$ cat src/rtl/oam_dma_ctrl_pkg.sv
// oam_dma_ctrl_pkg: shared state encodings, CPU control constants and address defaults.
// OAM_DMA_ALIGN_EN selects whether the odd-parity ALIGN state is taken.
package oam_dma_ctrl_pkg;

    typedef enum logic [2:0] {IDLE, HALT, ALIGN, READ, WRITE} state_t;

    localparam logic RW_READ  = 1'b1;
    localparam logic RW_WRITE = 1'b0;

    localparam logic [15:0] DMA_REG_ADDR_DEF = 16'h4014;
    localparam logic [15:0] DEST_ADDR_DEF    = 16'h2004;

`ifdef OAM_DMA_ALIGN_EN
    localparam bit ALIGN_EN = 1'b1;
`else
    localparam bit ALIGN_EN = 1'b0;
`endif

endpackage

$ cat src/rtl/oam_dma_ctrl_if.sv
// oam_dma_ctrl_if: CPU-side and system-bus-side signals of the sprite DMA arbiter.
interface oam_dma_ctrl_if;
    logic [15:0] cpu_addr;
    logic [7:0]  cpu_data_out;
    logic        cpu_rw;
    logic        cpu_halt;
    logic [15:0] bus_addr;
    logic [7:0]  bus_data_out;
    logic [7:0]  bus_data_in;
    logic        bus_rw;

    modport master (
        output cpu_addr, cpu_data_out, cpu_rw, bus_data_in,
        input  cpu_halt, bus_addr, bus_data_out, bus_rw
    );

    modport slave (
        input  cpu_addr, cpu_data_out, cpu_rw, bus_data_in,
        output cpu_halt, bus_addr, bus_data_out, bus_rw
    );
endinterface

$ cat src/rtl/oam_dma_bus_mux.sv
// oam_dma_bus_mux: selects the system bus drive from the CPU or the DMA engine by state.
module oam_dma_bus_mux
    import oam_dma_ctrl_pkg::*;
#(
    parameter logic [15:0] DEST_ADDR = DEST_ADDR_DEF
) (
    input  state_t      state,
    input  logic [15:0] cpu_addr,
    input  logic [7:0]  cpu_data_out,
    input  logic        cpu_rw,
    input  logic [7:0]  page,
    input  logic [7:0]  idx,
    input  logic [7:0]  data,
    output logic [15:0] bus_addr,
    output logic [7:0]  bus_data_out,
    output logic        bus_rw
);

    // DMA owns the bus in READ/WRITE; ALIGN forces a dummy read of the held CPU address
    always_comb begin
        bus_addr     = state == READ ? {page, idx} : state == WRITE ? DEST_ADDR : cpu_addr;
        bus_data_out = state == WRITE ? data : cpu_data_out;
        bus_rw       = state == WRITE ? RW_WRITE : (state == READ || state == ALIGN) ? RW_READ : cpu_rw;
    end

endmodule

$ cat src/rtl/oam_dma_ctrl.sv
// oam_dma_ctrl: sprite DMA controller; halts the CPU and copies a 256-byte page to OAM.
// Build with OAM_DMA_ALIGN_EN defined to add the odd-parity ALIGN cycle.
module oam_dma_ctrl
    import oam_dma_ctrl_pkg::*;
#(
    parameter logic [15:0] DMA_REG_ADDR = DMA_REG_ADDR_DEF,
    parameter logic [15:0] DEST_ADDR    = DEST_ADDR_DEF
) (
    input  logic             clock,
    input  logic             nreset,
    oam_dma_ctrl_if.slave    sys,
    output logic             dma_active
);

    state_t      state, next_state;
    logic [7:0]  page, idx, data;
    logic        parity;
    logic        trigger;

    assign trigger    = state == IDLE && sys.cpu_addr == DMA_REG_ADDR && sys.cpu_rw == RW_WRITE;
    assign dma_active = state != IDLE;

    // next state and CPU halt; a CPU write in HALT is let through before stealing the bus
    always_comb begin
        next_state   = state;
        sys.cpu_halt = !(state == IDLE || (state == HALT && sys.cpu_rw == RW_WRITE));
        unique case (state)
            IDLE:    next_state = trigger ? HALT : IDLE;
            HALT:    next_state = sys.cpu_rw == RW_WRITE ? HALT : (ALIGN_EN && parity) ? ALIGN : READ;
            ALIGN:   next_state = READ;
            READ:    next_state = WRITE;
            WRITE:   next_state = idx == 8'hFF ? IDLE : READ;
            default: next_state = IDLE;
        endcase
    end

    // state, source page, byte index, data latch and free-running parity
    always_ff @(posedge clock or negedge nreset) begin
        if (!nreset) begin
            state  <= IDLE;
            page   <= 8'h00;
            idx    <= 8'h00;
            data   <= 8'h00;
            parity <= 1'b0;
        end else begin
            state  <= next_state;
            parity <= ~parity;
            if (trigger) begin
                page <= sys.cpu_data_out;
                idx  <= 8'h00;
            end
            if (state == READ) data <= sys.bus_data_in;
            if (state == WRITE) idx <= idx + 8'd1;
        end
    end

    oam_dma_bus_mux #(.DEST_ADDR(DEST_ADDR)) u_mux (
        .state        (state),
        .cpu_addr     (sys.cpu_addr),
        .cpu_data_out (sys.cpu_data_out),
        .cpu_rw       (sys.cpu_rw),
        .page         (page),
        .idx          (idx),
        .data         (data),
        .bus_addr     (sys.bus_addr),
        .bus_data_out (sys.bus_data_out),
        .bus_rw       (sys.bus_rw)
    );

endmodule

$ cat src/flat_wrapper.sv
// flat-port wrapper written by rule: the top's interface ports become plain ports
module oam_dma_ctrl_flat import oam_dma_ctrl_pkg::*;
#(
    parameter logic [15:0] DMA_REG_ADDR = DMA_REG_ADDR_DEF,
    parameter logic [15:0] DEST_ADDR    = DEST_ADDR_DEF
)
  (clock, nreset, dma_active, sys_cpu_addr, sys_cpu_data_out, sys_cpu_rw, sys_bus_data_in, sys_cpu_halt, sys_bus_addr, sys_bus_data_out, sys_bus_rw);
  oam_dma_ctrl_if sys_i ();
  input  logic clock;
  input  logic nreset;
  output logic dma_active;
  input wire logic [$bits(sys_i.cpu_addr)-1:0] sys_cpu_addr;
  input wire logic [$bits(sys_i.cpu_data_out)-1:0] sys_cpu_data_out;
  input wire logic [$bits(sys_i.cpu_rw)-1:0] sys_cpu_rw;
  input wire logic [$bits(sys_i.bus_data_in)-1:0] sys_bus_data_in;
  output wire logic [$bits(sys_i.cpu_halt)-1:0] sys_cpu_halt;
  output wire logic [$bits(sys_i.bus_addr)-1:0] sys_bus_addr;
  output wire logic [$bits(sys_i.bus_data_out)-1:0] sys_bus_data_out;
  output wire logic [$bits(sys_i.bus_rw)-1:0] sys_bus_rw;
  assign sys_i.cpu_addr = sys_cpu_addr;
  assign sys_i.cpu_data_out = sys_cpu_data_out;
  assign sys_i.cpu_rw = sys_cpu_rw;
  assign sys_i.bus_data_in = sys_bus_data_in;
  assign sys_cpu_halt = sys_i.cpu_halt;
  assign sys_bus_addr = sys_i.bus_addr;
  assign sys_bus_data_out = sys_i.bus_data_out;
  assign sys_bus_rw = sys_i.bus_rw;
  oam_dma_ctrl #(.DMA_REG_ADDR(DMA_REG_ADDR), .DEST_ADDR(DEST_ADDR)) u_core (.clock(clock), .nreset(nreset), .sys(sys_i), .dma_active(dma_active));
endmodule
$ cat config.mk
export PLATFORM = asap7
export DESIGN_NAME = oam_dma_ctrl_flat
export DESIGN_NICKNAME = d
export VERILOG_FILES = /design/src/rtl/oam_dma_ctrl_pkg.sv /design/src/rtl/oam_dma_ctrl_if.sv /design/src/rtl/oam_dma_bus_mux.sv /design/src/rtl/oam_dma_ctrl.sv /design/src/flat_wrapper.sv
export SDC_FILE = /design/constraint.sdc
export NUM_CORES = 1
export LEC_CHECK = 0
export BUFFER_PORTS_ARGS = -buffer_cell BUFx2_ASAP7_75t_R
export CORE_MARGIN = 1
export CORE_UTILIZATION = 45
export CORNER = WC
export CTS_BUF_LIST = BUFx16f_ASAP7_75t_R
export DETAILED_ROUTE_END_ITERATION = 10
export PLACE_DENSITY = 0.75
export REMOVE_ABC_BUFFERS = 1
export SYNTH_ARGS = -nofsm -noshare
export SYNTH_HDL_FRONTEND = slang
export SYNTH_SLANG_ARGS = --single-unit
$ cat constraint.sdc
# times in ps, capacitances in fF
create_clock -name clock -period 425 [get_ports clock]
set_input_delay 85 -clock clock [delete_from_list [all_inputs] [get_ports clock]]
set_output_delay 85 -clock clock [all_outputs]
set_load 3 [all_outputs]
==> metrics.csv, run 1 <==
stage;metric;value;unit
route;wire length on M3;288;um
cts;CTS sink count;27;
route;via count;2234;
min_path;Worst Hold Class;input pin to flop;
timing;final setup skew;3.01;ps
final_layout;# diodes;0;
timing;Final Hold Slack;67.7;ps
grt;vias in the first global route;2176;
placed_design;gpl congestion;0.550;
final_layout;register area;10.2;sq um
synth;Post-Syn Area;25.6;sq um
cts;Clock Latency Late Sink;52;ps
synth;share of the synthesized area in the top cell type;0.399;
synth;Yosys reg bits;27;
synth;Syn Inst Count;197;
die;Core Rows;27;
grt;grt ovf;0;
synth;top cells by area, synth;DFFASRHQNx1, AO21x1, OA21x2;
critical_path;arrival time at the worst endpoint;370;ps
placed_design;port bufs;61;
cts;CTS max path bufs;2;
route;violation count after the first detailed-routing iteration;32;
route;DRT M2 WL;220;um
timing;Max Slew Vio Count;0;
timing;Final TNS setup;-578;ps
cts;total CTS buffers;3;
synth;Distinct cells, synth;26;
timing;setup ws final;-29.9;ps
critical_path;CP Capture Type;primary output;
pwr;PwrDens;9220;nW/um^2
synth;Async S/R FF share, synth;1.00;
outcome;violated checks;setup timing;
timing;Tmin final;455;ps
cts;CTS tree;done;
die;Starting Density;0.469;
route;max layer used;M5;
die;die area;91.2;sq um
synth;cell taking the most area after synthesis;DFFASRHQNx1;
route;drt pass-1 iters;3;
placed_design;Place WS;2.65;ps
route;aggregate routed wire length;606;um
die;Die X;9.55;um
pwr;Leak;422;nW
outcome;status;finished with violations;
final_layout;# fillers;292;
timing;Max-slew headroom;0.416;
cts;H-tree Lvls;1;
die;# IOs;62;
die;core outline area;54.7;sq um
cts;clock-pin slew on the worst setup and hold paths;18;ps
synth;mean post-synth cell area;0.130;sq um
die;Die Y;9.55;um
synth;sequential share of the synthesized area;0.399;
route;WL/cell;1.72;um
grt;GRT Util Overall;0.0860;
timing;fmax;2.20;GHz
final_layout;nets;334;
critical_path;CP Class;flop to primary output;
timing;final hold violation count;0;
critical_path;Critical Path RT;340;ps
grt;first-pass GRT wire length;995;um
timing;RSZ-0062 raised after global routing;yes;
route;Via density;6.35;
synth;Synth Warn #;1;
critical_path;Crit Path Max Fanout;10;
route;drt drc;0;
final_layout;footprint of the multi-input gates;13.7;sq um
final_layout;share of post-route cells with drive strength above 1;0.463;
timing;final worst path period share;1.07;
synth;Synth Flop Type;DFFASRHQNx1;
route;M4 wire length;73;um
timing;setup violators final;24;
timing;worst slew pin tran;187;ps
pwr;Worst IR Drop VDD;2.52;mV
grt;largest net degree at the start of global routing;28;
critical_path;CP Launch Type;flop;
flow_run;Max Cap Viol;0;
final_layout;area delta synth->final;42.2;%
placed_design;HPWL Detailed;454;um
cts;Root Driver;BUFx16f;
route;Final ANT Viol Nets;0;
==> critical path, cell delays in order (launching register included) <==
cell	delay [ps]
DFFASRHQNx1	95
BUFx3	50
OR2x6	52
BUFx2	45
AO21x1	36
BUFx2	36
==> area by class of cell <==
type,count,area share
inverters,26,0.0316
multi-input cells,131,0.377
tie cells,27,0.0324
clock inverters,1,0.00240
repair buffers,83,0.207
flip-flops and latches,27,0.281
clock buffers,3,0.0264
well taps,54,0.0432
==> stage by stage <==
| stage | std cells | total power, mW | instance area (sq um) | utilization |
|---|---|---|---|---|
| after floorplan | 210 | 0.193 | 25.7 | - |
| after global placement | 342 | 0.242 | 33.1 | 0.605 |
| after detailed placement | 342 | 0.244 | 33.1 | 0.605 |
| after CTS | 352 | 0.332 | 36.1 | 0.660 |
| after global routing | 352 | 0.347 | 36.5 | 0.666 |
| final | 352 | 0.336 | 36.5 | 0.666 |
==> cell usage after synthesis (all sizes together) (4+ instances only) <==
| cell type | count |
|---|---|
| AND3 | 4 |
| OA21 | 15 |
| NAND2 | 11 |
| NOR2 | 14 |
| AND2 | 13 |
| OR3 | 7 |
| AND4 | 12 |
| OR4 | 8 |
| DFFASRHQN | 27 |
| AO22 | 13 |
| INV | 26 |
| AO21 | 22 |
| BUF | 13 |
==> placed cells by master, fill, tap and decap left out <==
| master | netlist | routed |
|---|---|---|
| OR4x1 | 5 | 5 |
| OAI21x1 | 3 | 3 |
| NAND2x1 | 10 | 10 |
| BUFx6f | 0 | 16 |
| BUFx3 | 7 | 9 |
| AND3x1 | 4 | 4 |
| AO211x2 | 1 | 1 |
| BUFx16f | 0 | 3 |
| OR4x2 | 3 | 3 |
| AO22x2 | 9 | 13 |
| AND4x1 | 12 | 11 |
| AND2x2 | 13 | 11 |
| AO21x1 | 22 | 22 |
| NOR3x1 | 1 | 1 |
| BUFx12f | 0 | 1 |
| OR3x1 | 7 | 7 |
| NOR2x1 | 14 | 14 |
| OR2x6 | 0 | 1 |
| NAND3x2 | 0 | 1 |
| NAND2x2 | 1 | 1 |
| AOI21x1 | 2 | 2 |
| AO32x1 | 1 | 1 |
| INVx4 | 0 | 1 |
| TIEHIx1 | 1 | 27 |
| INVx2 | 0 | 1 |
| AND4x2 | 0 | 1 |
| BUFx2 | 6 | 57 |
| INVx1 | 26 | 25 |
| OR5x1 | 1 | 1 |
| AND2x4 | 0 | 3 |
| DFFASRHQNx1 | 27 | 27 |
| OA21x2 | 15 | 15 |
==> flip-flops by register name, summed over array words and instances (netlist names) <==
signal / cells
u_core.data: 8
u_core.idx: 8
u_core.page: 8
u_core.state: 3
==> power breakdown <==
part           internal [mW]  switching, mW
Sequential            0.0697         0.0103
Clock                 0.0392         0.0216
Combinational          0.104         0.0908
Total                  0.213          0.123
==> what timing repair did <==
item | CTS | global route
pin swaps | 13 | 1
setup buffers | 4 | 0
gates resized for setup | 42 | 9
cloned | 2 | 0
endpoints found under the setup margin | 25 | 34
hold buffers | 0 | 0
==> metal layers <==
layer	vias to the layer above	global-route usage
M4	31	0.0340
M5	0	0.0254
M2	1199	0.188
M7	-	0
M6	0	0
M1	854	-
M3	150	0.172
==> worst paths after layout <==
check / from / end / slack (ps) / cells after the start
worst max-delay path: u_core.state[2] / sys_bus_data_out[4] / -30 / 5
worst min-delay path: sys_bus_data_in[7] / u_core.data[7] / 68 / 2
worst max register to register: u_core.state[1] / u_core.page[5] / 9 / 7
worst min register to register: u_core.page[0] / u_core.page[0] / 88 / 1
max in group asynchronous: nreset / u_core.data[3] / 319 / 1
min in group asynchronous: nreset / u_core.state[1] / 69 / 1
==> kinds of logic after synthesis <==
kind of cell,share of synthesized area
AOI/OAI and AO/OA,0.243
buffers and inverters,0.0853
DFF,0.399
other,0.00171
and+or+nand+nor,0.271
No activity file was read; power rests on OpenSTA's default activity.
==> inputs of run 2 (changes only) <==
Settings changed: GPL_TIMING_DRIVEN set to 0, MAX_ROUTING_LAYER set to M5.
==> metrics.csv, run 2 (same netlist as run 1, synthesis figures left out) <==
stage;metric;value;unit;change
outcome;status;finished with violations;;unchanged
outcome;violated checks;setup timing;;unchanged
pwr;PwrDens;9560;nW/um^2;was 9220 nW/um^2
die;# IOs;62;;unchanged
route;drt pass-1 iters;4;;was 3
final_layout;share of post-route cells with drive strength above 1;0.487;;was 0.463
cts;Clock Latency Late Sink;51;ps;was 52 ps
pwr;Comb pwr share;0.594;;was 0.581
die;Core Rows;27;;unchanged
route;violation count after the first detailed-routing iteration;28;;was 32
cts;clock-pin slew on the worst setup and hold paths;17;ps;was 18 ps
die;core outline area;54.7;sq um;unchanged
placed_design;HPWL Detailed;423;um;was 454 um
critical_path;CP Capture Type;primary output;;unchanged
critical_path;arrival time at the worst endpoint;394;ps;was 370 ps
cts;CTS max path bufs;2;;unchanged
pwr;switching share of power;0.373;;was 0.365
flow_run;Max Cap Viol;0;;unchanged
route;Final ANT Viol Nets;0;;unchanged
timing;final hold violation count;0;;unchanged
timing;final worst path period share;1.13;;was 1.07
grt;grt ovf;0;;unchanged
route;M4 wire length;107;um;was 73 um
route;via count;2354;;was 2234
pwr;sequential share of power;0.240;;was 0.238
timing;RSZ-0062 raised after global routing;yes;;unchanged
final_layout;most frequent cells in the layout;BUFx2, DFFASRHQNx1, TIEHIx1;;unchanged
critical_path;Crit Path Max Fanout;7;;was 10
cts;hold buffers post-CTS;0;;unchanged
route;Via density;6.61;;was 6.35
final_layout;nets;338;;was 334
route;drt drc;0;;unchanged
timing;worst slew pin tran;189;ps;was 187 ps
timing;setup ws final;-54.2;ps;was -29.9 ps
critical_path;CP Launch Type;flop;;unchanged
grt;first-pass GRT wire length;1.05;mm;was 995 um
timing;Max Slew Vio Count;0;;unchanged
grt;largest net degree at the start of global routing;28;;unchanged
pwr;Switching Power;0.134;mW;was 0.123 mW
final_layout;area delta synth->final;46.6;%;was 42.2%
route;DRT M2 WL;228;um;was 220 um
timing;fmax;2.09;GHz;was 2.20 GHz
pwr;clock network power share;0.166;;was 0.181
grt;vias in the first global route;2216;;was 2176
final_layout;biggest regs;u_core.data (8), u_core.idx (8), u_core.page (8);;unchanged
final_layout;Core Util, Final;0.687;;was 0.666
cts;H-tree Lvls;1;;unchanged
timing;setup violators final;25;;was 24
die;Die X;9.55;um;unchanged
pwr;post-layout power;0.359;mW;was 0.336 mW
timing;final setup skew;2.01;ps;was 3.01 ps
final_layout;# diodes;0;;unchanged
die;die area;91.2;sq um;unchanged
critical_path;Crit Reg-Reg Startpoint;u_core.state[2];;was u_core.state[1]
die;Die Y;9.55;um;unchanged
timing;Tmin final;479;ps;was 455 ps
timing;Max-slew headroom;0.409;;was 0.416
cts;CTS sink count;27;;unchanged
critical_path;Critical Path RT;340;ps;about the same
route;WL/cell;1.98;um;was 1.72 um
critical_path;crit path from;u_core.state[2];;unchanged
pwr;Worst IR Drop VDD;2.59;mV;was 2.52 mV
cts;Root Driver;BUFx16f;;unchanged
route;aggregate routed wire length;705;um;was 606 um
placed_design;port bufs;61;;unchanged
grt;GRT Util Overall;0.122;;was 0.0860
die;Starting Density;0.469;;unchanged
final_layout;commonest non-fill, non-tap cell in the layout;BUFx2;;unchanged
min_path;Worst Hold Class;input pin to asynchronous set/reset pin;;was input pin to flop
pwr;Leak;430;nW;was 422 nW
cts;CTS tree;done;;unchanged
critical_path;CP Class;flop to primary output;;unchanged
placed_design;gpl congestion;0.610;;was 0.550
cts;total CTS buffers;3;;unchanged
pwr;Power Internal;0.225;mW;was 0.213 mW
route;wire length on M3;340;um;was 288 um
==> run 2: repair_timing <==
action                                  CTS  global route
endpoints found under the setup margin   39            34
gates cloned                              6             1
resized for setup                        54            17
pin swaps                                 7             5
setup buffers                            16             6
==> run 2: per-stage QoR <==
step	std cells	setup WS [ps]	TNS (ps)	area (sq um)	hold slack, ps
after floorplan	210	-142	-1901	25.7	56.8
after global placement	325	-249	-4398	31.8	84.4
after detailed placement	325	-250	-4399	31.8	85.5
after CTS	351	-50.5	-863	36.4	67.9
after global routing	356	-59.6	-1158	37.6	68.2
final	356	-54.2	-929	37.6	67.9
==> run 2: area by class of cell <==
type                    instances  area (sq um)
fillers                       291          17.1
multi-input cells             136          14.9
flip-flops and latches         27          10.2
repair buffers                 81          7.44
well taps                      54          1.57
inverters                      26          1.20
tie cells                      27          1.18
clock buffers                   3         0.962
clock inverters                 1        0.0583
repair inverters                1        0.0583
==> run 2: worst max-delay path: stages (launching register included) <==
cell and delay (ps):
DFFASRHQNx1 104, INVx2 22, OR3x2 78, BUFx3 44
AND2x4 27, OA21x2 37, BUFx6f 28
==> run 2: power by group through the flow <==
stage	registers (mW)	logic [mW]	clock network (mW)
floorplan	0.0864	0.106	0
finish	0.0864	0.213	0.0595
global placement	0.0883	0.142	0
detailed placement	0.0885	0.143	0
CTS	0.0853	0.195	0.0597
global route	0.0873	0.221	0.0611
==> run 2: per-layer routing <==
| metal | vias to the layer above | part of all wire | global-route usage |
|---|---|---|---|
| M7 | - | 0 | - |
| M6 | 0 | 0 | - |
| M5 | 0 | 0.043 | 0.0278 |
| M4 | 40 | 0.15 | 0.0266 |
| M3 | 236 | 0.48 | 0.191 |
| M2 | 1207 | 0.32 | 0.208 |
| M1 | 871 | - | - |
==> run 2: final timing paths <==
check / end / slack (ps) / depth (start not counted)
worst min register to register: u_core.page[0] / 85 / 1
max in group asynchronous: u_core.page[6] / 319 / 1
worst max register to register: u_core.idx[7] / 16 / 6
min in group clock: u_core.data[3] / 68 / 2
worst max-delay path: sys_bus_addr[14] / -54 / 6
worst min-delay path: u_core.state[1] / 68 / 1
==> inputs of run 3 (changes only) <==
Settings changed: BUFFER_PORTS_ARGS -buffer_cell BUFx2_ASAP7_75t_R to not set, CORE_MARGIN 1 to 0.5, DONT_BUFFER_PORTS set to 1, PLACE_DENSITY 0.75 to not set.
==> metrics.csv, run 3 (same netlist as run 1, synthesis figures left out) <==
stage;metric;value;unit;change
outcome;status;finished with violations;;unchanged
outcome;violated checks;setup timing;;unchanged
final_layout;most frequent cells in the layout;DFFASRHQNx1, TIEHIx1, INVx1;;was BUFx2, DFFASRHQNx1, TIEHIx1
critical_path;CP Class;flop to primary output;;unchanged
final_layout;nets;272;;was 338
cts;CTS sink count;27;;unchanged
critical_path;Worst path slowest cell;DFFASRHQNx1;;unchanged
grt;largest net degree at the start of global routing;28;;unchanged
pwr;Leak;328;nW;was 430 nW
critical_path;arrival time at the worst endpoint;360;ps;was 394 ps
timing;setup violators final;16;;was 25
timing;final setup skew;2.52;ps;was 2.01 ps
die;Die Y;8.55;um;was 9.55 um
die;Core Rows;27;;unchanged
cts;CTS tree;done;;unchanged
pwr;Switching Power;0.116;mW;was 0.134 mW
min_path;Worst Hold Class;input pin to asynchronous set/reset pin;;unchanged
timing;RSZ-0062 raised after global routing;yes;;unchanged
timing;Max Slew Vio Count;0;;unchanged
final_layout;area delta synth->final;20.3;%;was 46.6%
critical_path;Crit Path Max Fanout;4;;was 7
route;Via density;6.89;;was 6.61
placed_design;placed cells;264;;was 325
route;via count;1999;;was 2354
cts;Root Driver;BUFx16f;;unchanged
route;drt pass-1 iters;2;;was 4
placed_design;HPWL Detailed;395;um;was 423 um
pwr;Worst IR Drop VDD;3.00;mV;was 2.59 mV
timing;Max-slew headroom;0.542;;was 0.409
final_layout;# diodes;0;;unchanged
grt;vias in the first global route;1982;;was 2216
critical_path;slowest stage delay, CP;91;ps;was 104 ps
route;aggregate routed wire length;615;um;was 705 um
grt;grt ovf;0;;unchanged
final_layout;Layout Cells excl Fill;290;;was 356
route;M4 wire length;49;um;was 107 um
placed_design;DP Area;27.3;sq um;was 31.8 sq um
critical_path;reg2reg path depth;6;;unchanged
route;WL/cell;2.12;um;was 1.98 um
pwr;clock network power share;0.205;;was 0.166
placed_design;port bufs;0;;was 61
critical_path;Critical Path RT;340;ps;about the same
pwr;PwrDens;9410;nW/um^2;was 9560 nW/um^2
timing;final worst path period share;1.05;;was 1.13
critical_path;CP Launch Type;flop;;unchanged
cts;Clock Latency Late Sink;52;ps;was 51 ps
route;Final ANT Viol Nets;0;;unchanged
route;wire length on M3;308;um;was 340 um
die;Die X;8.55;um;was 9.55 um
cts;total CTS buffers;3;;unchanged
route;violation count after the first detailed-routing iteration;31;;was 28
critical_path;CP Capture Type;primary output;;unchanged
final_layout;Core Util, Final;0.564;;was 0.687
final_layout;share of post-route cells with drive strength above 1;0.326;;was 0.487
timing;Tmin final;445;ps;was 479 ps
timing;fmax;2.25;GHz;was 2.09 GHz
cts;clock-pin slew on the worst setup and hold paths;17;ps;about the same
die;# IOs;62;;unchanged
grt;first-pass GRT wire length;955;um;was 1.05 mm
timing;setup ws final;-19.6;ps;was -54.2 ps
die;die area;73.1;sq um;was 91.2 sq um
pwr;switching share of power;0.400;;was 0.373
timing;final hold violation count;0;;unchanged
flow_run;Max Cap Viol;0;;unchanged
timing;Final Hold Slack;0.908;ps;was 67.9 ps
final_layout;Final Instance Area;30.9;sq um;was 37.6 sq um
route;max layer used;M5;;unchanged
route;drt drc;0;;unchanged
route;DRT M2 WL;208;um;was 228 um
critical_path;crit path cell chain;INVx1 > OR3x2 > BUFx3 > AND2x2 > OA21x2;;was INVx2 > OR3x2 > BUFx3 > AND2x4 > OA21x2 > BUFx6f
cts;H-tree Lvls;1;;unchanged
die;Starting Density;0.469;;unchanged
timing;worst slew pin tran;147;ps;was 189 ps
cts;CTS max path bufs;2;;unchanged
die;core outline area;54.7;sq um;unchanged
final_layout;# fillers;319;;was 291
pwr;Comb pwr share;0.503;;was 0.594
final_layout;biggest regs;u_core.data (8), u_core.idx (8), u_core.page (8);;unchanged
placed_design;gpl congestion;0.573;;was 0.610
pwr;sequential share of power;0.291;;was 0.240
pwr;Power Internal;0.174;mW;was 0.225 mW
grt;GRT Util Overall;0.144;;was 0.122
## run 3: changes by cell type in the layout (fill, tap and decap cells not counted), sizes merged
cell	before	now
INV	28	27
NAND3	2	1
AND2	14	13
BUF	84	22
OR2	3	2
## run 3: layout make-up
| cell class | count | area, sq um | share of cell area |
|---|---|---|---|
| Tie cell | 27 | 1.18 | 0.0383 |
| Sequential cell | 27 | 10.2 | 0.332 |
| Tap cell | 54 | 1.57 | 0.0510 |
| Clock inverter | 1 | 0.0437 | 0.00142 |
| Clock buffer | 3 | 0.962 | 0.0312 |
| Multi-Input combinational cell | 133 | 14.1 | 0.456 |
| Timing Repair Buffer | 19 | 1.60 | 0.0520 |
| Inverter | 26 | 1.20 | 0.0388 |
## run 3: power groups by stage
stage               Sequential (mW)  Combinational (mW)  Clock [mW]
floorplan                    0.0864               0.106           0
global placement             0.0880               0.116           0
detailed placement           0.0889               0.117           0
CTS                          0.0843               0.141      0.0595
global route                 0.0853               0.152      0.0616
finish                       0.0845               0.146      0.0596
## run 3: per-stage QoR
| stage | setup WS (ps) | TNS [ps] | power [mW] |
|---|---|---|---|
| floorplan | -142 | -1901 | 0.193 |
| global placement | -223 | -3795 | 0.204 |
| detailed placement | -227 | -3960 | 0.206 |
| CTS | -18.4 | -196 | 0.285 |
| global route | -28.9 | -345 | 0.299 |
| finish | -19.6 | -218 | 0.290 |
## run 3: repair_timing
action / 4_1_cts / 5_1_grt
cloned: 3 / 0
hold buffers: 0 / 1
setup buffers: 12 / 6
endpoints found under the setup margin: 40 / 28
pin swaps: 5 / 2
hold endpoints to repair: 0 / 7
gates resized for setup: 21 / 3
## run 3: path summary, 6_finish.rpt
check / start / end / slack, ps
worst max-delay path: u_core.state[2] / sys_bus_addr[14] / -20
worst min-delay path: nreset / u_core.state[2] / 0.9
worst max register to register: u_core.state[0] / u_core.page[4] / 8
worst min register to register: u_core.page[4] / u_core.page[4] / 84
max in group asynchronous: nreset / u_core.idx[1] / 379
min in group clock: sys_bus_data_in[0] / u_core.data[0] / 43
## run 3: per-layer routing
metal / global-route usage / vias up
M7: - / -
M6: - / 0
M1: - / 735
M2: 0.235 / 1064
M3: 0.235 / 147
M5: 0.0477 / 0
M4: 0.0202 / 53
## run 3: worst max-delay path, delay by kind of cell, from the launching register on
family	cells	cell delay, ps
simple gates	2	102
compound gates	1	44
buf+inv	2	69
flops	1	91
